--- src/rtl/fetch_sequencer.sv ---
// Instruction fetch/sequencing stage: owns the PC, reads instruction memory,
// presents decoded fields for one EXEC cycle and follows jump/halt flags.
module fetch_sequencer #(
  parameter int unsigned ADDR_W  = 8,
  parameter int unsigned INSTR_W = 32,
  parameter int unsigned CNT_W   = 16
) (
  input  logic               clk,
  input  logic               rst,
  input  logic               start,
  output logic               imem_req,
  output logic [ADDR_W-1:0]  imem_addr,
  input  logic [INSTR_W-1:0] imem_rdata,
  input  logic               imem_valid,
  input  logic               jump_enable,
  input  logic               finaliza_execucao,
  output logic [7:0]         opcode,
  output logic [7:0]         reg1_sel,
  output logic [7:0]         reg2_sel,
  output logic [7:0]         imm,
  output logic               instr_valid,
  output logic [ADDR_W-1:0]  pc,
  output logic               busy,
  output logic               halted,
  output logic [CNT_W-1:0]   retired_count
);

  typedef enum logic [2:0] {
    S_IDLE  = 3'd0,
    S_FETCH = 3'd1,
    S_WAIT  = 3'd2,
    S_EXEC  = 3'd3,
    S_HALT  = 3'd4
  } state_e;

  state_e              state_q;
  logic [ADDR_W-1:0]   pc_q;
  logic [INSTR_W-1:0]  instr_q;
  logic                req_q;
  logic                valid_q;
  logic                busy_q;
  logic                halted_q;
  logic [CNT_W-1:0]    retired_q;

  logic [ADDR_W-1:0]   pc_d;
  logic [CNT_W-1:0]    retired_d;

  // Post-EXEC PC (jump target or sequential, wrapping) and saturating retire count
  always_comb begin
    pc_d      = pc_q + ADDR_W'(1);
    retired_d = retired_q;
    if (jump_enable) begin
      pc_d = ADDR_W'(instr_q[7:0]);
    end
    if (retired_q != {CNT_W{1'b1}}) begin
      retired_d = retired_q + CNT_W'(1);
    end
  end

  always_ff @(posedge clk) begin
    if (rst) begin
      state_q   <= S_IDLE;
      pc_q      <= '0;
      instr_q   <= '0;
      req_q     <= 1'b0;
      valid_q   <= 1'b0;
      busy_q    <= 1'b0;
      halted_q  <= 1'b0;
      retired_q <= '0;
    end else begin
      case (state_q)
        S_IDLE, S_HALT: begin
          if (start) begin
            state_q   <= S_FETCH;
            pc_q      <= '0;
            retired_q <= '0;
            req_q     <= 1'b1;
            busy_q    <= 1'b1;
            halted_q  <= 1'b0;
          end
        end
        S_FETCH: begin
          state_q <= S_WAIT;
          req_q   <= 1'b0;
        end
        S_WAIT: begin
          if (imem_valid) begin
            instr_q <= imem_rdata;
            valid_q <= 1'b1;
            state_q <= S_EXEC;
          end
        end
        S_EXEC: begin
          // Halt outranks jump; every executed word (including unknown opcodes) retires
          valid_q   <= 1'b0;
          retired_q <= retired_d;
          if (finaliza_execucao) begin
            state_q  <= S_HALT;
            busy_q   <= 1'b0;
            halted_q <= 1'b1;
          end else begin
            state_q <= S_FETCH;
            pc_q    <= pc_d;
            req_q   <= 1'b1;
          end
        end
        default: begin
          state_q  <= S_IDLE;
          req_q    <= 1'b0;
          valid_q  <= 1'b0;
          busy_q   <= 1'b0;
          halted_q <= 1'b0;
        end
      endcase
    end
  end

  assign imem_req      = req_q;
  assign imem_addr     = pc_q;
  assign pc            = pc_q;
  assign opcode        = instr_q[31:24];
  assign reg1_sel      = instr_q[23:16];
  assign reg2_sel      = instr_q[15:8];
  assign imm           = instr_q[7:0];
  assign instr_valid   = valid_q;
  assign busy          = busy_q;
  assign halted        = halted_q;
  assign retired_count = retired_q;

endmodule

--- config.mk ---
export PLATFORM = ihp-sg13g2
export DESIGN_NAME = fetch_sequencer
export DESIGN_NICKNAME = d
export VERILOG_FILES = /design/src/rtl/fetch_sequencer.sv
export SDC_FILE = /design/constraint.sdc
export NUM_CORES = 1
export LEC_CHECK = 0
export ABC_AREA = 1
export ABC_CLOCK_PERIOD_IN_PS = 2700
export BUFFER_PORTS_ARGS = -buffer_cell sg13g2_buf_2
export CELL_PAD_IN_SITES_DETAIL_PLACEMENT = 1
export CELL_PAD_IN_SITES_GLOBAL_PLACEMENT = 1
export CORE_MARGIN = 22
export CORE_UTILIZATION = 43
export DETAILED_ROUTE_END_ITERATION = 6
export PLACE_DENSITY = 0.89
export SKIP_LAST_GASP = 1
export SLEW_MARGIN = 0
export SYNTH_ARGS = -nofsm -noshare
export SYNTH_HDL_FRONTEND = slang
export SYNTH_SLANG_ARGS = --single-unit
--- constraint.sdc ---
create_clock -name clk -period 2.7 [get_ports clk]
set_input_delay 0.135 -clock clk [delete_from_list [all_inputs] [get_ports clk]]
set_output_delay 0.135 -clock clk [all_outputs]
set_load 0.01 [all_outputs]
Yosys cells after proc, flatten, opt, wreduce, memory -nomap -nowiden
Cells that the tools add are included.
{"block": "totals", "register_bits": 63, "in_bits": 38}
{"block": "op_classes", "n_addsub": 2, "eq_ne": 10, "n_mux": 21, "bitwise": 3, "n_reduce_logical": 12}
{"cell": "2-to-1 mux 16 bit", "count": 2}
{"cell": "one-hot mux 16 bit (2 select lines)", "count": 1}
{"cell": "2-to-1 mux 8 bit", "count": 3}
{"cell": "adder 16 x 1 -> 16 bit (second input constant)", "count": 1}
{"cell": "!= test 16 bit (second input constant)", "count": 1}
{"cell": "one-hot mux 8 bit (2 select lines)", "count": 1}
{"cell": "one-hot mux 3 bit (4 select lines)", "count": 1}
{"cell": "AND reduction 3 bit", "count": 4}
{"cell": "!= test 2 bit (second input constant)", "count": 5}
{"cell": "2-to-1 mux 3 bit", "count": 3}
{"cell": "one-hot mux 1 bit (3 select lines)", "count": 3}
{"cell": "adder 8 x 1 -> 8 bit (second input constant)", "count": 1}
{"cell": "== test 3 x 2 -> 1 bit (second input constant)", "count": 2}
{"cell": "2-to-1 mux 1 bit", "count": 6}
{"cell": "AND reduction 2 bit", "count": 3}
{"cell": "OR reduction 2 bit", "count": 2}
{"cell": "== test 3 x 1 -> 1 bit (second input constant)", "count": 1}
{"cell": "== test 3 bit (second input constant)", "count": 1}
{"cell": "zero test 3 bit", "count": 1}
{"cell": "inverter 1 bit", "count": 3}
{"cell": "OR reduction 3 bit", "count": 1}
{"cell": "one-hot mux 1 bit (2 select lines)", "count": 1}
{"cell": "nonzero test 2 bit", "count": 1}

Logic depth before layout (Yosys ltp)
Gate-level depths: netlist (run 1).
{"block": "logic_depth", "depth_word": 4, "mapped_depth": 16, "mapped_depth_nobuf": 16}

Least setup slack after synthesis (run 1)
No wires, ideal clock.
{"block": "synth_path", "kind": "reg-to-reg", "from": "register retired_q[1], in the netlist retired_count[1]", "to": "register retired_q[0], in the netlist retired_count[0]", "setup_time_ns": 0.127, "arrival_ns": 1.424, "path_slack_ns": 1.149, "path_stages_with_launch": 12, "n_path_buf": 1, "period_less_slack_ns": 1.551, "cell_sequence": "dfrbpq_1 > nand2_2 > nor3_2 > nand4_1 > nor3_2 > nand4_1 > nor3_2 > nand3_1 > nand2_2 > buf_8 > nand2_2 > a21oi_2"}
{"block": "synth_via", "elab_chain_len": 3}
{"element": "start, declared", "line_no": "43", "text": "logic [CNT_W-1:0] retired_q;"}
{"element": "start signal, assigned", "line_no": "96", "text": "retired_q <= retired_d;"}
{"element": "!= test 16 bit", "line_no": "55", "text": "if (retired_q != {CNT_W{1'b1}}) begin"}
{"element": "!= test 2 bit (no line)"}
{"element": "AND reduction 3 bit (no line)"}
Every way passes these cells.
A chain may end at the register's enable or synchronous reset.

Final worst setup path (run 1)
{"block": "layout_path", "from": "register retired_q[0], in the netlist retired_count[0]", "to": "register retired_q[8], in the netlist retired_count[8]"}
{"block": "layout_via", "elab_chain_len": 3, "word_cells_on_any_way": 6, "cone_classes": "add/sub: 1; eq/ne: 2; mux: 2; reduce/logical: 1"}
{"element": "adder 16 x 1 -> 16 bit / != test 16 bit (equally long branches)", "line_no": "56, 55"}
{"element": "2-to-1 mux 16 bit / != test 2 bit (equally long branches)"}
{"element": "one-hot mux 16 bit (2 select lines) / AND reduction 3 bit (equally long branches)"}
Several ways; a longest one is shown, not always the timed one. The select of a mux whose other input is x is not followed.

==> summary.md, run 1 <==
| Metric | Value |
|---|---|
| Run status | finished, violations left |
| Violated checks | fanout limit |
| Count of final hold-check violations | 0 |
| Post-Syn Area per Cell | 15.0 µm² |
| Portion of the post-synthesis area used by sequential elements | 54.2% |
| Top area cells in the synthesized netlist | sg13g2_dfrbpq_1 54%, sg13g2_a21oi_1 9.7%, sg13g2_o21ai_1 6.5% |
| Biggest area consumer among synthesized cells | sg13g2_dfrbpq_1 |
| Total clock buffers created by CTS | 17 |
| Layout Nets | roughly 620 |
| Relative slew slack | 86.7% |
| Layout fillers | 928 |
| Detailed-placement wirelength estimate | about 11000 µm |
| CTS sink cnt | 63 |
| Clock insertion delay at the later pin of the skew report | 340 ps |
| Via count of the first global-routing pass | 3169 |
| Metal2 demand-to-capacity share in global routing | 21.4% |
| RD Place Congestion | roughly 0.55 |
| Layout overhead on the synthesized area | 35.1% |
| Setup crit end kind | register |
| Data required, critical path | about 2900 ps |
| Top fanout value on the critical path | 8 |
| Most prevalent standard cell on the critical path | sg13g2_nor3_2 |
| Vertical extent of the die | approximately 160 µm |
| PD cells | between 300 and 400 nW/µm² |
| # placed instances | 544 |
| Final global-route overflow total | 0 |
| Clock period minus worst slack | roughly 2200 ps |
| Critical Setup Path Class | reg -> reg |
| Peak per-stage delay on the critical path | approximately 270 ps |
| Total Wirelength | around 14000 µm |
| Static leakage | 314 nW |
| Row count | 30 |
| Max capacitance violation total | 0 |
| Post-CTS setup buffers | 0 |
| Clock tree from TritonCTS | done |
| Number of tap instances | 0 |
| Fraction of layout cells with a size suffix above 1 | a little over a quarter |
| Detail-routed via count per cell | about 5.2 |
| Startpoint types | register |
| Final period utilization | 79.9% |
| Die boundary width | 159 µm |
| Number of unique standard cell types used by synthesis | 19 |
| Die Outline Area | approximately 25000 µm² |
| Yosys synthesis warning count | 1 |
| Global-route usage over all layers | approximately 7.6% |
| Wire length of the first global-routing pass | around 22000 µm |
| Metal4 Usage GRT | 0% |
| CP bufs+invs | 1 |
| Initial DRT Pass Iterations | 4 |
| Gate count after technology mapping | between 300 and 400 |
| Antenna diode count | 0 |
| Ordered cell list for the critical path | nand2_2 > nor3_2 > nand4_1 > nor3_2 > nand4_1 > nor3_2 > nand3_1 > nand2_2 > buf_1 > nand2_1 > a21oi_1 |
| Post-synthesis register bit count | between 60 and 70 |
| CTS max path bufs | 2 |
| Avg WL per Cell | ~25 µm |
| Actual slew at the worst max-slew pin | roughly 330 ps |
| Post-layout utilization of the core | 59.1% |
| CTS H-tree depth | 4 |
| Post-synth design cell area | about 5700 µm² |
| Portion of synthesized cell area occupied by the leading cell type | about 54% |
| Cell family with most CP delay | simple AND/OR/NAND/NOR gates |
| CORE AREA | between 10000 and 15000 µm² |
| Violation count after the first detailed-route iteration | 160 |
| Slowest-stage cell, CP | sg13g2_nand4_1 |
| Number of I/O pins | 106 |
| Clock-pin slew of the registers on the worst-case setup and hold paths | roughly 30 ps |
| Remaining design rule violation count | 0 |
| Pins Over Slew Limit | 0 |
| Vias | between 3000 and 4000 |
| Final standard cell count with taps included and fillers excluded | 576 |
| Effective utilization at floorplan | between 40% and 50% |
| Global Route Metal3 Usage | 10.3% |
| Data arrival time of the critical path | 2360 ps |
| Setup violators final | 0 |
| Max-fanout violation count | 1 |
| Number of buffers added on ports | approximately 110 |
| Overall power consumption | 2.40 mW |
| Number of antenna violations at the first check in global routing | 0 |
| Grt peak-use layer | Metal2 |
| Final sum of negative setup slack | 0 ps |
| CTS root buffer | sg13g2_buf_4 |
| Antenna Violating Nets Remaining | 0 |
| Kind of path behind the tightest hold check | in -> reg |
| Peak supply drop | approximately 8.8 mV |
| Clock skew | a little over 5 ps |
| Setup repair after global routing missed its margin | no |
| Maximum operating frequency | 463 MHz |
| Resize count post-CTS | 0 |
| Largest net degree at the start of global routing | 17 |
## repair_timing
item                                   4_1_cts  5_1_grt
endpoints found under the hold margin        4       11
setup endpoints to repair                    0        0
hold buffers                                 3       11
## placed cells by master, fill, tap and decap left out
master,Yosys,final
sg13g2_buf_4,0,1
sg13g2_nor3_1,6,6
sg13g2_buf_8,1,16
sg13g2_a21oi_2,9,9
sg13g2_inv_2,2,2
sg13g2_nand3_1,17,17
sg13g2_o21ai_1,41,41
sg13g2_a21oi_1,61,61
sg13g2_nor3_2,4,4
sg13g2_nor2_2,2,2
sg13g2_buf_2,0,105
sg13g2_nand2_2,11,11
sg13g2_nand4_1,2,2
sg13g2_nor2b_1,3,3
sg13g2_nand2_1,43,43
sg13g2_nand2b_1,11,11
sg13g2_buf_1,24,23
sg13g2_tiehi,1,63
sg13g2_dlygate4sd3_1,0,14
sg13g2_inv_1,62,63
sg13g2_nor2_1,16,16
sg13g2_dfrbpq_1,63,63
## metal layers
metal,vias up,wire length (µm)
Metal1,1598,-
Metal2,1380,8820
Metal3,36,5310
Metal4,0,194
Metal5,-,0
## layout make-up
cell class                 instances  area (µm²)  area share, %
timing repair buffer             142        1350           17.5
multi-input combinational        226        2050           26.6
inverter                          64         352           4.58
sequential                        63        3090           40.1
clock buffer                      17         392           5.10
tie                               63         457           5.95
clock inverter                     1        5.44         0.0708
## kinds of logic after synthesis
group | share of synthesized area [%]
other | 0.128
DFF | 54.2
buffers and inverters | 9.66
and+or+nand+nor | 17.4
AOI/OAI and AO/OA | 18.6
## Yosys cell counts (all sizes together)
cell	n
a21oi	70
inv	64
dfrbpq	63
nand2	54
o21ai	41
buf	25
nor2	18
nand3	17
nand2b	11
nor3	10
nor2b	3
nand4	2
tiehi	1
## tightest hold or removal path: stages
cell and delay (ps):
sg13g2_buf_2 60, sg13g2_o21ai_1 90, sg13g2_a21oi_1 30
## state kept, by name, summed over array words and instances, names as in the netlist
signal and cells:
imem_req 1, retired_count 16, busy 1, halted 1
instr_q 32, instr_valid 1, imem_addr 8, state_q 3
## worst paths after layout
kind,from,end,slack (ps),depth (start not counted)
max,retired_count[0],retired_count[8],540,11
min,imem_rdata[16],instr_q[16],10,3
max reg2reg,retired_count[0],retired_count[8],540,11
min reg2reg,instr_q[27],instr_q[27],280,2
## per-stage QoR
step | setup WS (ps) | hold WS [ps] | instance area (µm²)
finish | 542 | 13.6 | 7690
global route | 350 | 0.499 | 7690
CTS | 564 | 0.0442 | 7510
detailed placement | 577 | 279 | 7060
global placement | 822 | 274 | 7060
floorplan | 1150 | 273 | 6140
## report_power, final
group,switching [mW],internal [mW],total (mW)
Clock,0.257,0.447,0.704
Sequential,0.0286,1.37,1.39
Combinational,0.187,0.113,0.300
Power figures use the tool's default switching activity.
==> run 2: changes to the inputs <==
Settings changed: ABC_AREA 1 to 0, ABC_CLOCK_PERIOD_IN_PS 2700 to 1900, CORE_UTILIZATION 43 to 37, PLACE_DENSITY 0.89 to 0.81.
Clock period 2.7 ns to 1.9 ns, I/O delays scaled along.
==> summary.md, run 2 <==
| Metric | Value |
|---|---|
| Number of antenna violations at the first check in global routing | 0 |
| Post-Syn Area per Cell | roughly 16 µm² |
| Remaining design rule violation count | 0 |
| Most frequent cells after synthesis | 78 x sg13g2_nand2_1, 63 x sg13g2_dfrbpq_1, 62 x sg13g2_a21oi_1 |
| Sum of routed wire segments on Metal2 | slightly below 10000 µm |
| Clock skew | 6.38 ps |
| CTS sink cnt | 63 |
| Avg WL per Cell | between 20 and 30 µm |
| Biggest area consumer among synthesized cells | sg13g2_dfrbpq_1 |
| Kind of path behind the tightest hold check | in -> reg |
| Wire length of the first global-routing pass | roughly 25000 µm |
| Violated checks | fanout limit |
| Top area cells in the synthesized netlist | sg13g2_dfrbpq_1 53%, sg13g2_nand2_1 9.7%, sg13g2_a21oi_1 9.6% |
| CORE AREA | roughly 16000 µm² |
| Peak supply drop | roughly 8 mV |
| Max reg flops | 32 |
| Final global-route overflow total | 0 |
| Routed length on Metal4 | 309 µm |
| Largest net degree at the start of global routing | 17 |
| Total clock buffers created by CTS | 17 |
| Die boundary width | around 170 µm |
| Violation count after the first detailed-route iteration | around 150 |
| Antenna diode count | 0 |
| Portion of synthesized cell area occupied by the leading cell type | a little over half |
| Gate count after technology mapping | 370 |
| Ordered cell list for the critical path | buf_1 > inv_1 > or4_1 > buf_1 > buf_1 > nand2_1 > a21oi_1 > dlygate4sd3_1 |
| RD Place Congestion | roughly 0.56 |
| Layout Nets | 629 |
| Relative slew slack | just under 90% |
| Via count of the first global-routing pass | ~3500 |
| Fraction of layout cells with a size suffix above 1 | a little over a fifth |
| Pre-CTS setup slack | 377 ps |
| Effective utilization at floorplan | 37.4% |
| PD cells | between 300 and 400 nW/µm² |
| Clock insertion delay at the later pin of the skew report | between 300 and 400 ps |
| Max capacitance violation total | 0 |
| Amount of wire on Metal3 after detailed routing | about 6200 µm |
| Count of final hold-check violations | 0 |
| Initial DRT Pass Iterations | 4 |
| Number of unique standard cell types used by synthesis | 32 |
| Layout overhead on the synthesized area | 40.6% |
| Primary FF master, synth | sg13g2_dfrbpq_1 |
| Clock period minus worst slack | about 1700 ps |
| Number of buffers added on ports | approximately 110 |
| Leading cell types in the layout, fill and taps excluded | 105 x sg13g2_buf_2, 78 x sg13g2_nand2_1, 63 x sg13g2_dfrbpq_1, 63 x sg13g2_tiehi, 62 x sg13g2_a21oi_1 |
| Post-synth design cell area | around 5800 µm² |
| Vias | roughly 3200 |
| Actual slew at the worst max-slew pin | 339 ps |
| Total Wirelength | roughly 16000 µm |
| Leading cell type in the layout, fill and taps excluded | sg13g2_buf_2 |
| Max-fanout violation count | 1 |
| Row count | 33 |
| Startpoint types | register |
| Run status | finished, violations left |
| CTS H-tree depth | 4 |
| Slowest-stage cell, CP | sg13g2_dlygate4sd3_1 |
| Register name with the most flops | instr_q |
| Post-CTS setup buffers | 0 |
| Vertical extent of the die | between 150 and 200 µm |
| CTS root buffer | sg13g2_buf_4 |
| Setup crit end kind | register |
| Most prevalent standard cell on the critical path | sg13g2_buf_1 |
| Peak per-stage delay on the critical path | 380 ps |
| Clock tree from TritonCTS | done |
| Yosys synthesis warning count | 1 |
| Data arrival time of the critical path | between 1500 and 2000 ps |
| Number of tap instances | 0 |
| Portion of the post-synthesis area used by sequential elements | a little over half |
| Final sum of negative setup slack | 0 ps |
| Global-route usage over all layers | a little under 8% |
| Number of I/O pins | about 110 |
| Setup repair after global routing missed its margin | no |
| Antenna Violating Nets Remaining | 0 |
| Top fanout value on the critical path | 7 |
| Pins Over Slew Limit | 0 |
| Static leakage | between 400 and 500 nW |
| Post-synthesis register bit count | 63 |
| CTS max path bufs | 2 |
| Detail-routed via count per cell | 5.46 |
| Detailed-placement wirelength estimate | between 10000 and 15000 µm |
| Final period utilization | between 90% and 100% |
| Most repeated cell in the gate-level netlist after synthesis | sg13g2_nand2_1 |
| Data required, critical path | around 2100 ps |
| Worst Setup Slack, final | around 180 ps |
| Die Outline Area | around 29000 µm² |
| Clock-pin slew of the registers on the worst-case setup and hold paths | ~30 ps |
| Critical Setup Path Class | reg -> reg |
| Maximum operating frequency | 583 MHz |
| Setup violators final | 0 |
run 2: power by group:
| group | switching (mW) | internal, mW |
|---|---|---|
| combinational | 0.162 | 0.131 |
| clock | 0.378 | 0.634 |
| sequential | 0.0238 | 1.85 |
run 2: area by class of cell:
class	instances	area, µm²
clock buffer	17	392
clock inverter	1	5.44
fill	1081	7410
inverter	8	43.5
multi-input combinational	266	2460
sequential	63	3090
tie	63	457
timing repair buffer	172	1770
run 2: worst paths after layout:
path              startpoint     endpoint  slack, ps  cells past startpoint
setup reg to reg  state_q[1]  instr_q[30]        180                      8
hold / removal         start   state_q[2]         20                      4
hold reg to reg       halted       halted        300                      2
setup / recovery  state_q[1]  instr_q[30]        180                      8
run 2: worst max-delay path: cells and delay by family (launching register included):
kind / cells / cell delay, ps
buf+inv: 5 / 960
simple gates: 2 / 350
flops: 1 / 220
compound gates: 1 / 60
run 2: per-layer routing:
metal | part of all wire, % | vias to the layer above | GRT usage (%)
Metal1 | - | 1688 | -
Metal2 | 60 | 1489 | 22.1
Metal3 | 38 | 43 | 10.6
Metal4 | 1.9 | 0 | 0.253
Metal5 | 0 | - | 0
run 2: timing repair:
action	CTS	global route
hold buffers	37	0
endpoints found under the hold margin	35	0
gates resized for setup	0	0
run 2: through the flow:
step / hold WS [ps] / utilization, % / cell area (µm²) / instances / total power [mW]
after floorplan: 201 / - / 6290 / 432 / 2.03
after CTS: 6.99 / 52.6 / 8220 / 590 / 3.20
after global placement: 267 / 46.2 / 7220 / 535 / 2.12
after global routing: 23.4 / 52.6 / 8220 / 590 / 3.30
after detailed placement: 272 / 46.2 / 7220 / 535 / 2.13
final: 23.5 / 52.6 / 8220 / 590 / 3.18
run 2: cell families after synthesis:
logic type,after synthesis,share of synthesized area [%]
multiplexers,5,1.55
XOR/XNOR,4,0.994
buffers and inverters,40,4.97
flip-flops,63,52.8
AO/OA/AOI/OAI,95,15.4
other,1,0.124
AND/OR/NAND/NOR,162,24.2
==> run 3: changes to the inputs <==
Settings changed: BUFFER_PORTS_ARGS -buffer_cell sg13g2_buf_2 to -buffer_cell sg13g2_buf_4.
==> summary.md, run 3 (synthesis gave the netlist of run 2 again) <==
| Metric | Value |
|---|---|
| Antenna diode count | 0 |
| Via count of the first global-routing pass | 3418 |
| Actual slew at the worst max-slew pin | approximately 470 ps |
| Uppermost signal routing layer after detailed routing | Metal4 |
| Area taken by flip-flops and latches | around 3100 µm² |
| Register name with the most flops | instr_q |
| Routed length on Metal4 | around 170 µm |
| Clock-pin slew of the registers on the worst-case setup and hold paths | about 30 ps |
| Leading cell types in the layout, fill and taps excluded | 106 x sg13g2_buf_4, 78 x sg13g2_nand2_1, 63 x sg13g2_dfrbpq_1, 63 x sg13g2_tiehi, 62 x sg13g2_a21oi_1 |
| Vertical extent of the die | around 170 µm |
| Pins Over Slew Limit | 0 |
| PD cells | ~370 nW/µm² |
| Layout Nets | approximately 630 |
| Leading cell type in the layout, fill and taps excluded | sg13g2_buf_4 |
| Combinational cell fraction of total power | around a tenth |
| CTS root buffer | sg13g2_buf_4 |
| Resize count post-CTS | 0 |
| CORE AREA | between 15000 and 20000 µm² |
| CTS sink cnt | 63 |
| Effective utilization at floorplan | between 30% and 40% |
| Count of final hold-check violations | 0 |
| CTS max path bufs | 2 |
| Max capacitance violation total | 0 |
| Avg WL per Cell | between 20 and 30 µm |
| Remaining design rule violation count | 0 |
| CTS H-tree depth | 4 |
| Amount of wire on Metal3 after detailed routing | roughly 6200 µm |
| Final non-filler cell area | 8760 µm² |
| Setup violators final | 0 |
| Cell Int Power | 2.65 mW |
| Setup repair after global routing missed its margin | no |
| Detailed-placement wirelength estimate | between 10000 and 15000 µm |
| Run status | finished, violations left |
| Post-placement cell area | just under 8000 µm² |
| Clock period minus worst slack | roughly 1700 ps |
| Net switching power figure | between 0.5 and 0.6 mW |
| Total clock buffers created by CTS | 17 |
| Overall power consumption | roughly 3.2 mW |
| Maximum operating frequency | approximately 600 MHz |
| Setup crit end kind | register |
| Cts hold-fix bufs | 34 |
| Layout overhead on the synthesized area | 49.9% |
| Largest net degree at the start of global routing | 17 |
| Total Wirelength | roughly 16000 µm |
| Clock skew | 2.42 ps |
| Clock insertion delay at the later pin of the skew report | approximately 330 ps |
| Final global-route overflow total | 0 |
| Data arrival time of the critical path | approximately 1900 ps |
| Multi-input combinational cell area | between 2000 and 2500 µm² |
| Detail-routed via count per cell | 5.40 |
| Peak supply drop | a little over 6 mV |
| Data required, critical path | 2110 ps |
| Top fanout value on the critical path | 8 |
| Max reg flops | 32 |
| Vias | ~3200 |
| Number of buffers added on ports | between 100 and 150 |
| Net switching fraction of the power | roughly 17% |
| Clk network pwr share | between 30% and 40% |
| Relative slew slack | between 80 and 90% |
| Number of tap instances | 0 |
| Static leakage | approximately 440 nW |
| Startpoint types | register |
| Number of I/O pins | approximately 110 |
| Final hold slack | between 20 and 30 ps |
| Kind of path behind the tightest hold check | in -> reg |
| Die Outline Area | 28800 µm² |
| Violation count after the first detailed-route iteration | approximately 160 |
| Violated checks | fanout limit |
| Wire length of the first global-routing pass | between 20000 and 25000 µm |
| Antenna Violating Nets Remaining | 0 |
| Initial DRT Pass Iterations | 4 |
| Clock tree from TritonCTS | done |
| Final sum of negative setup slack | 0 ps |
| Number of antenna violations at the first check in global routing | 0 |
| Max-fanout violation count | 1 |
| Final period utilization | ~89% |
| Die boundary width | ~170 µm |
| Fraction of layout cells with a size suffix above 1 | 22.5% |
| RD Place Congestion | between 0.5 and 0.6 |
| Sum of routed wire segments on Metal2 | 9420 µm |
| Post-CTS setup buffers | 0 |
| Row count | 33 |
| Global-route usage over all layers | approximately 7.6% |
| Sequential Power Share | between 50% and 60% |
| Layout fillers | around 1100 |
| Post-layout utilization of the core | a little under three fifths |
| Critical Setup Path Class | reg -> reg |
-- run 3: cell count changes in the layout (fill, tap and decap cells not counted), sizes merged --
cell         change
dlygate4sd3      -3
-- run 3: worst paths after layout --
path | cells after the start | end | slack [ps] | startpoint
hold reg to reg | 2 | halted | 290 | halted
setup reg to reg | 7 | instr_q[1] | 200 | state_q[1]
hold / removal | 4 | state_q[2] | 30 | start
setup / recovery | 7 | instr_q[1] | 200 | state_q[1]
-- run 3: routing by layer --
layer | vias to the layer above | track usage, %
Metal5 | - | 0
Metal4 | 0 | 0
Metal3 | 36 | 10.9
Metal2 | 1443 | 20.8
Metal1 | 1692 | -
-- run 3: final cells by class --
| cell class | count | share of cell area (%) |
|---|---|---|
| tie | 63 | 5.22 |
| sequential | 63 | 35.2 |
| multi-input combinational | 266 | 28.1 |
| inverter | 8 | 0.497 |
| timing repair buffer | 169 | 26.4 |
| clock inverter | 1 | 0.0621 |
| clock buffer | 17 | 4.47 |
-- run 3: metrics by stage --
stage	setup slack (ps)	instances
after floorplan	723	432
after global placement	512	535
after detailed placement	355	535
after CTS	189	587
after global routing	86.7	587
final	204	587
-- run 3: critical path, cell delays in order (launching register included) --
cell                  delay [ps]
sg13g2_dfrbpq_1              190
sg13g2_buf_1                 170
sg13g2_inv_1                 160
sg13g2_nor4_2                400
sg13g2_buf_8                 180
sg13g2_nand2_1                60
sg13g2_a21oi_1                60
sg13g2_dlygate4sd3_1         370
-- run 3: power groups by stage --
stage / clock, mW / combinational [mW] / sequential, mW
floorplan: 0 / 0.134 / 1.89
global placement: 0 / 0.270 / 1.89
detailed placement: 0 / 0.278 / 1.90
CTS: 1.04 / 0.323 / 1.88
global route: 1.09 / 0.360 / 1.88
finish: 1.00 / 0.328 / 1.88
